===== config.mk =====
export PLATFORM = ihp-sg13g2
export DESIGN_NAME = tdp_ram_be
export DESIGN_NICKNAME = d
export VERILOG_FILES = /design/src/rtl/tdp_ram_be.sv
export SDC_FILE = /design/constraint.sdc
export NUM_CORES = 2
export LEC_CHECK = 0
export BUFFER_PORTS_ARGS = -buffer_cell sg13g2_buf_2
export CAP_MARGIN = 20
export CELL_PAD_IN_SITES_DETAIL_PLACEMENT = 1
export CELL_PAD_IN_SITES_GLOBAL_PLACEMENT = 2
export CORE_MARGIN = 24
export CORE_UTILIZATION = 35
export CTS_CLUSTER_SIZE = 5
export DETAILED_ROUTE_END_ITERATION = 10
export PLACE_DENSITY_LB_ADDON = 0.1
export SYNTH_ARGS = -nofsm -noshare
export SYNTH_HDL_FRONTEND = slang
export SYNTH_SLANG_ARGS = --single-unit

===== constraint.sdc =====
create_clock -name clk -period 2.1 [get_ports clk]
set_clock_uncertainty 0.05 [all_clocks]
set_input_delay 0.42 -clock clk [delete_from_list [all_inputs] [get_ports clk]]
set_output_delay 0.42 -clock clk [all_outputs]
set_load 0.01 [all_outputs]

===== src/rtl/tdp_ram_be.sv =====
// rtl/tdp_ram_be.sv - true dual-port RAM with byte enables, registered reads and post-reset clear sweep
module tdp_ram_be #(
  parameter int D_WIDTH      = 32,
  parameter int ADDR_WIDTH   = 5,
  parameter int OUT_REG      = 0,
  parameter int RDW_MODE     = 0,
  parameter int CLEAR_ON_RST = 1
) (
  input  logic                  clk,
  input  logic                  rst,
  output logic                  busy,
  output logic                  coll,
  input  logic                  en_a,
  input  logic [D_WIDTH/8-1:0]  we_a,
  input  logic [ADDR_WIDTH-1:0] addr_a,
  input  logic [D_WIDTH-1:0]    din_a,
  output logic [D_WIDTH-1:0]    dout_a,
  output logic                  vld_a,
  input  logic                  en_b,
  input  logic [D_WIDTH/8-1:0]  we_b,
  input  logic [ADDR_WIDTH-1:0] addr_b,
  input  logic [D_WIDTH-1:0]    din_b,
  output logic [D_WIDTH-1:0]    dout_b,
  output logic                  vld_b
);
  localparam int NB    = D_WIDTH / 8;
  localparam int DEPTH = 2 ** ADDR_WIDTH;

  typedef enum logic [1:0] {S_RESET, S_CLEAR, S_IDLE} state_t;

  state_t                  state_q, state_d;
  logic [ADDR_WIDTH-1:0]   cnt_q, cnt_d;
  logic                    clr_we;
  logic [NB-1:0][7:0]      mem_q [DEPTH];

  logic                    acc_a, acc_b;
  logic [NB-1:0]           wa, wb;
  logic [D_WIDTH-1:0]      rdata_a, rdata_b;
  logic [D_WIDTH-1:0]      dout1_a_q, dout1_a_d, dout1_b_q, dout1_b_d;
  logic                    vld1_a_q, vld1_a_d, vld1_b_q, vld1_b_d;
  logic                    coll_q, coll_d;

  // The first idle cycle after rst falls already clears word 0, so the sweep spans DEPTH cycles.
  always_comb begin
    state_d = state_q;
    cnt_d   = cnt_q;
    clr_we  = 1'b0;
    case (state_q)
      S_RESET: begin
        if (CLEAR_ON_RST != 0) begin
          clr_we  = 1'b1;
          cnt_d   = cnt_q + 1'b1;
          state_d = S_CLEAR;
        end else begin
          state_d = S_IDLE;
        end
      end
      S_CLEAR: begin
        clr_we = 1'b1;
        cnt_d  = cnt_q + 1'b1;
        if (cnt_q == '1) state_d = S_IDLE;
      end
      default: state_d = S_IDLE;
    endcase
  end

  always_ff @(posedge clk) begin
    if (rst) begin
      state_q <= S_RESET;
      cnt_q   <= '0;
    end else begin
      state_q <= state_d;
      cnt_q   <= cnt_d;
    end
  end

  assign busy  = rst | (state_q != S_IDLE);
  assign acc_a = en_a & ~busy;
  assign acc_b = en_b & ~busy;
  assign wa    = acc_a ? we_a : '0;
  assign wb    = acc_b ? we_b : '0;

  // Overlapping bytes at the same address resolve to port A.
  always_ff @(posedge clk) begin
    if (!rst) begin
      if (clr_we) mem_q[cnt_q] <= '0;
      for (int i = 0; i < NB; i++) begin
        if (wa[i]) mem_q[addr_a][i] <= din_a[8*i +: 8];
        if (wb[i] && !(wa[i] && (addr_a == addr_b))) mem_q[addr_b][i] <= din_b[8*i +: 8];
      end
    end
  end

  // Write-first only merges the port's own write; the other port's write is never visible.
  always_comb begin
    rdata_a = mem_q[addr_a];
    rdata_b = mem_q[addr_b];
    if (RDW_MODE != 0) begin
      for (int i = 0; i < NB; i++) begin
        if (wa[i]) rdata_a[8*i +: 8] = din_a[8*i +: 8];
        if (wb[i]) rdata_b[8*i +: 8] = din_b[8*i +: 8];
      end
    end
  end

  always_comb begin
    dout1_a_d = acc_a ? rdata_a : dout1_a_q;
    dout1_b_d = acc_b ? rdata_b : dout1_b_q;
    vld1_a_d  = acc_a;
    vld1_b_d  = acc_b;
    coll_d    = acc_a & acc_b & (addr_a == addr_b) & ((|we_a) | (|we_b));
  end

  always_ff @(posedge clk) begin
    if (rst) begin
      dout1_a_q <= '0;
      dout1_b_q <= '0;
      vld1_a_q  <= 1'b0;
      vld1_b_q  <= 1'b0;
      coll_q    <= 1'b0;
    end else begin
      dout1_a_q <= dout1_a_d;
      dout1_b_q <= dout1_b_d;
      vld1_a_q  <= vld1_a_d;
      vld1_b_q  <= vld1_b_d;
      coll_q    <= coll_d;
    end
  end

  assign coll = coll_q;

  if (OUT_REG != 0) begin : g_oreg
    logic [D_WIDTH-1:0] dout2_a_q, dout2_a_d, dout2_b_q, dout2_b_d;
    logic               vld2_a_q, vld2_b_q;

    always_comb begin
      dout2_a_d = vld1_a_q ? dout1_a_q : dout2_a_q;
      dout2_b_d = vld1_b_q ? dout1_b_q : dout2_b_q;
    end

    always_ff @(posedge clk) begin
      if (rst) begin
        dout2_a_q <= '0;
        dout2_b_q <= '0;
        vld2_a_q  <= 1'b0;
        vld2_b_q  <= 1'b0;
      end else begin
        dout2_a_q <= dout2_a_d;
        dout2_b_q <= dout2_b_d;
        vld2_a_q  <= vld1_a_q;
        vld2_b_q  <= vld1_b_q;
      end
    end

    assign dout_a = dout2_a_q;
    assign dout_b = dout2_b_q;
    assign vld_a  = vld2_a_q;
    assign vld_b  = vld2_b_q;
  end else begin : g_noreg
    assign dout_a = dout1_a_q;
    assign dout_b = dout1_b_q;
    assign vld_a  = vld1_a_q;
    assign vld_b  = vld1_b_q;
  end

endmodule


---- Yosys cells after proc, flatten, opt, wreduce, memory -nomap -nowiden ----
Memories as Yosys holds them, arrays and structs flattened. A register that Yosys moved wholly into a read port is not among the register bits.
Cells that the tools add are included.
operators by class
  $add $sub $neg .......................... 1
  multiply operators ...................... 0
  div/mod/pow operators ................... 0
  $lt $le $gt $ge ......................... 0
  equal/unequal tests ..................... 5
  shifts and indexed selects .............. 0
  multiplexer cells ....................... 35
  bitwise logic cells ..................... 8
  reductions and logical operators ........ 17
operators by type and width
  kind                                           number
  two-way mux 32 bit                             1
  OR reduction 32 bit                            1
  two-way mux 1 bit                              28
  two-way mux 4 bit                              3
  logical AND 1 bit                              8
  OR reduction 4 bit                             2
  adder 5 x 1 -> 5 bit, second input constant    1
  bitwise AND 1 bit                              5
  == test 5 bit                                  1
  == test 5 bit, second input constant           1
  two-way mux 5 bit                              1
  zero test 1 bit                                4
  != test 2 bit, second input constant           2
  one-hot mux 2 bit (2 select lines)             1
  == test 2 x 1 -> 1 bit, second input constant  1
  zero test 2 bit                                1
  two-way mux 2 bit                              1
  OR 1 bit                                       2
  OR reduction 2 bit                             1
  inverter 1 bit                                 1
storage, ports and cells
  register bits ........................... 10
  bits in latches ......................... 0
  bits in writable memories ............... 1024
  memory bits (read-only) ................. 0
  input port bits ......................... 86
  memories kept ........................... 1
memories
  memory  depth  bits a word  rd ports  clocked after Yosys merged registers in  write ports  RTL line  source
  mem_q   32     32           2         2                                        2            34        logic [NB-1:0][7:0] mem_q [DEPTH];

---- Depth between registers and ports, before layout ----
  depth in word-level cells ............... 11
  depth in mapped cells ................... 13

---- Worst setup path before layout ----
Ideal clock, no wire load.
  kind .................................... input to register
  start point ............................. input port rst
  end point ............................... memory mem_q[22][15] in the netlist's numbering
  setup time .............................. 0.122 ns
  arrival ................................. 1.578 ns
  path slack .............................. 0.350 ns
  cell stages on the path ................. 10
  path buffers ............................ 4
  cell sequence ........................... buf_8 > nand2b_2 > nor3_2 > buf_8 > buf_16 > mux2_1 > nor3_2 > buf_4 > mux2_1 > mux2_1
RTL lines
  what                RTL line  source
  start: declaration  10        input logic rst,
  end: declaration    34

==> flow_summary.yaml <==
cts:
  clock_latency_ns: 0.47
  cts_buffer_depth: 4
  cts_setup_buffers: 0
  cts-root-buf: "buf_16"
  cts_tree: "done"
  cts_sinks: 1098
  numCtsBuffers: 269
  clkTransAtPathRegs_ns: 0.02
  htree_levels: 5
critical_path:
  required_ns: 2.40
  path_cells: "nand2b_2 > nor3_2 > buf_8 > buf_2 > mux2_1 > nor3_1 > buf_8 > mux2_1 > mux2_1"
  critPathCaptureType: "flip-flop"
  rrSetupSlack_ns: 0.07
  crit-reg2reg-launch: "state_q[0]"
  start_kind: "flip-flop"
  timing.rr.end: "mem_q[9][15]"
  cp_top_family: "simple AND/OR/NAND/NOR gates"
  worstPathArrival_ns: 2.33
  path_max_fanout: 8
  path_buf_inv: 3
  crit_slowest_cell: "nor3_1"
  cp_slowest_stage_delay_ns: 0.32
  crit_path_frequent_cell: "mux2_1"
  path_class: "flip-flop to flip-flop"
  worstRegToRegCells: 9
timing:
  hold_viol: 0
  fin_crit_ns: 2.03
  tightestPinTransition_ns: 0.525
  slew_headroom: 0.791
  rsz0062_at_grt: "no"
  fmax_mhz: 493
  whs_ns: 0.178
  finalSetupViolations: 0
  drv_fanout: 1
  maxSlewViolCount: 0
  timing.final.crit_share: 0.966
  fin_setup_tns_ns: 0
global_routing:
  grt_use_metal2: 0.298
  busiest_layer: "Metal2"
  grt_pass1_wl_mm: 611
  use_metal4: 0.00487
  grt_max_degree: 17
  gr-usage-metal3: 0.220
  grtUsageTotal: 0.129
  antenna_found_initial: 3
  grt_pass1_vias: 58600
  grt_overflow: 0
synth:
  synth_xor_area_frac: 0.000972
  avgSynthCellArea_um2: 22.9
  synthSimpleGateAreaFrac: 0.0513
  synthFlopType: "dfrbpq_1"
  synth_area_leader_cell: "dfrbpq_1"
  ys_ff_latch: 1098
  ys.warnings.count: 1
  synth_top_cell_area_share: 0.400
  synth_compound_gate_area_share: 0.0492
  syn_inst: 5877
  yosys-top-cells-area: "dfrbpq_1 (40%), mux2_1 (26%), mux4_1 (14%)"
  synth_mux_area_frac: 0.405
  yosysSeqAreaShare: 0.400
  yosysUniqueCellTypes: 40
  synth_area_um2: 134000
  synth_comb_area_leader: "multiplexers"
min_path:
  worstHoldEndpoint: "mem_q[8][26]"
  hp-class: "input pin to flip-flop"
  hold_start: "din_b[26]"
  timing.hold.worst_path_depth: 2
die:
  io_pins: 154
  coreArea_um2: 382000
  die_w_um: 668
  rows: 163
  initial_core_util: 0.352
  dieArea_um2: 446000
  taps: 0
  die_y_um: 668
finish:
  final_nets: 8072
  drive_gt1_frac: 0.186
  fin_area_um2: 166000
  area_delta_synth_final_pct: 23.2
  final_common_cell: "mux2_1"
  layout_common_cells: "mux2_1 (1,937), dfrbpq_1 (1,098), tiehi (1,098)"
placement:
  post_dp_cell_area_um2: 153000
  dpl.hpwl_mm: 358
  gp_congestion: 0.505
  portBuffers: 153
detailed_routing:
  antenna_left: 0
  via_per_inst: 6.86
  drt_iter0_drc: 3456
  wl_mm: 458
  avgRoutedWirePerCell_um: 57.3
  drc: 0
  first_pass_iters: 6
  via_count: 54800
pwr:
  leakagePower_nw: 14300
  p_comb_frac: 0.065
  pwr-share-clk: 0.457
  p_seq_frac: 0.478
  ir_drop_mv: 21.6
  intPower_mw: 49.2
  p_sw_mw: 10.5
  p_sw_frac: 0.176
  p_per_area_nw_per_um2: 361
outcome:
  outcome: "complete, but fails checks"
  violations: "fanout limit"
flow_run:
  maxCapViolCount: 0
cell families (layout without fill, tap and decap cells):
group | count (synthesis) | after routing
AO/OA/AOI/OAI | 603 | 603
XOR/XNOR | 9 | 9
buffers and inverters | 909 | 1924
flip-flops | 1098 | 1098
multiplexers | 2443 | 2443
other | 1 | 1100
AND/OR/NAND/NOR | 814 | 814
state kept, by name, summed over array words and instances (netlist names):
name / flops
dout_b: 32
mem_q: 1024
coll: 1
cnt_q: 5
vld_a: 1
dout_a: 32
state_q: 2
vld_b: 1
how the worst max path moves through the flow:
stage               slack, ns       endpoint  depth (start not counted)       start
floorplan                0.35  mem_q[22][15]                         10         rst
global placement        -0.37      dout_b[0]                         10   addr_b[4]
detailed placement      -0.62      dout_b[0]                         12   addr_b[1]
CTS                      0.02      dout_b[0]                         12   addr_b[1]
global route            0.005   mem_q[9][10]                          9  state_q[0]
finish                   0.07   mem_q[9][15]                          9  state_q[0]
final cells by class:
class,instances,area [um^2]
Fill cell,23900,216000
Antenna cell,2,10.9
Multi-Input combinational cell,3869,68100
Timing Repair Buffer,1611,23100
Clock inverter,1,7.26
Tie cell,1098,7970
Sequential cell,1098,53800
Inverter,39,238
Clock buffer,273,12400
synth_stat cells (3+ instances only):
| cell | count |
|---|---|
| or2_1 | 13 |
| a21oi_2 | 10 |
| inv_1 | 37 |
| a21oi_1 | 178 |
| buf_8 | 180 |
| nand2b_1 | 79 |
| nor4_2 | 3 |
| a22oi_1 | 107 |
| nor4_1 | 12 |
| nor3_1 | 51 |
| buf_16 | 9 |
| a21o_1 | 17 |
| or4_1 | 4 |
| mux2_1 | 1937 |
| nand2_1 | 296 |
| nor2b_1 | 26 |
| buf_1 | 188 |
| xor2_1 | 7 |
| dfrbpq_1 | 1098 |
| nand4_1 | 8 |
| a221oi_1 | 155 |
| nor2_2 | 52 |
| mux4_1 | 506 |
| nor3_2 | 5 |
| buf_2 | 154 |
| nand3b_1 | 10 |
| buf_4 | 339 |
| nor2_1 | 139 |
| and2_1 | 52 |
| nand3_1 | 53 |
| o21ai_1 | 136 |
metal layers:
layer | routed length [um] | part of all wire
Metal2 | 229000 | 0.50
Metal3 | 214000 | 0.47
Metal4 | 14400 | 0.031
Metal5 | 228 | 0.00050
through the flow:
stage	setup WS, ns	cells	util	power [mW]
after detailed placement	-0.616	7706	0.401	32.6
final	0.0716	7991	0.434	59.7
after floorplan	0.350	6974	-	31.1
after global routing	0.00490	7989	0.434	61.0
after global placement	-0.371	7705	0.401	32.6
after CTS	0.0155	7989	0.434	59.8
what timing repair did:
| item | in CTS | in global routing |
|---|---|---|
| hold buffers | 9 | 0 |
| setup endpoints to repair | 2 | 37 |
| hold endpoints to repair | 18 | 0 |
| gates resized for setup | 1 | 3 |
power groups by stage:
stage | clock network, mW | logic [mW] | registers, mW
global route | 28.3 | 4.09 | 28.6
detailed placement | 0 | 3.83 | 28.8
CTS | 27.4 | 3.85 | 28.6
finish | 27.3 | 3.88 | 28.6
global placement | 0 | 3.82 | 28.8
floorplan | 0 | 2.39 | 28.7
No activity file was read; power rests on OpenSTA's default activity.
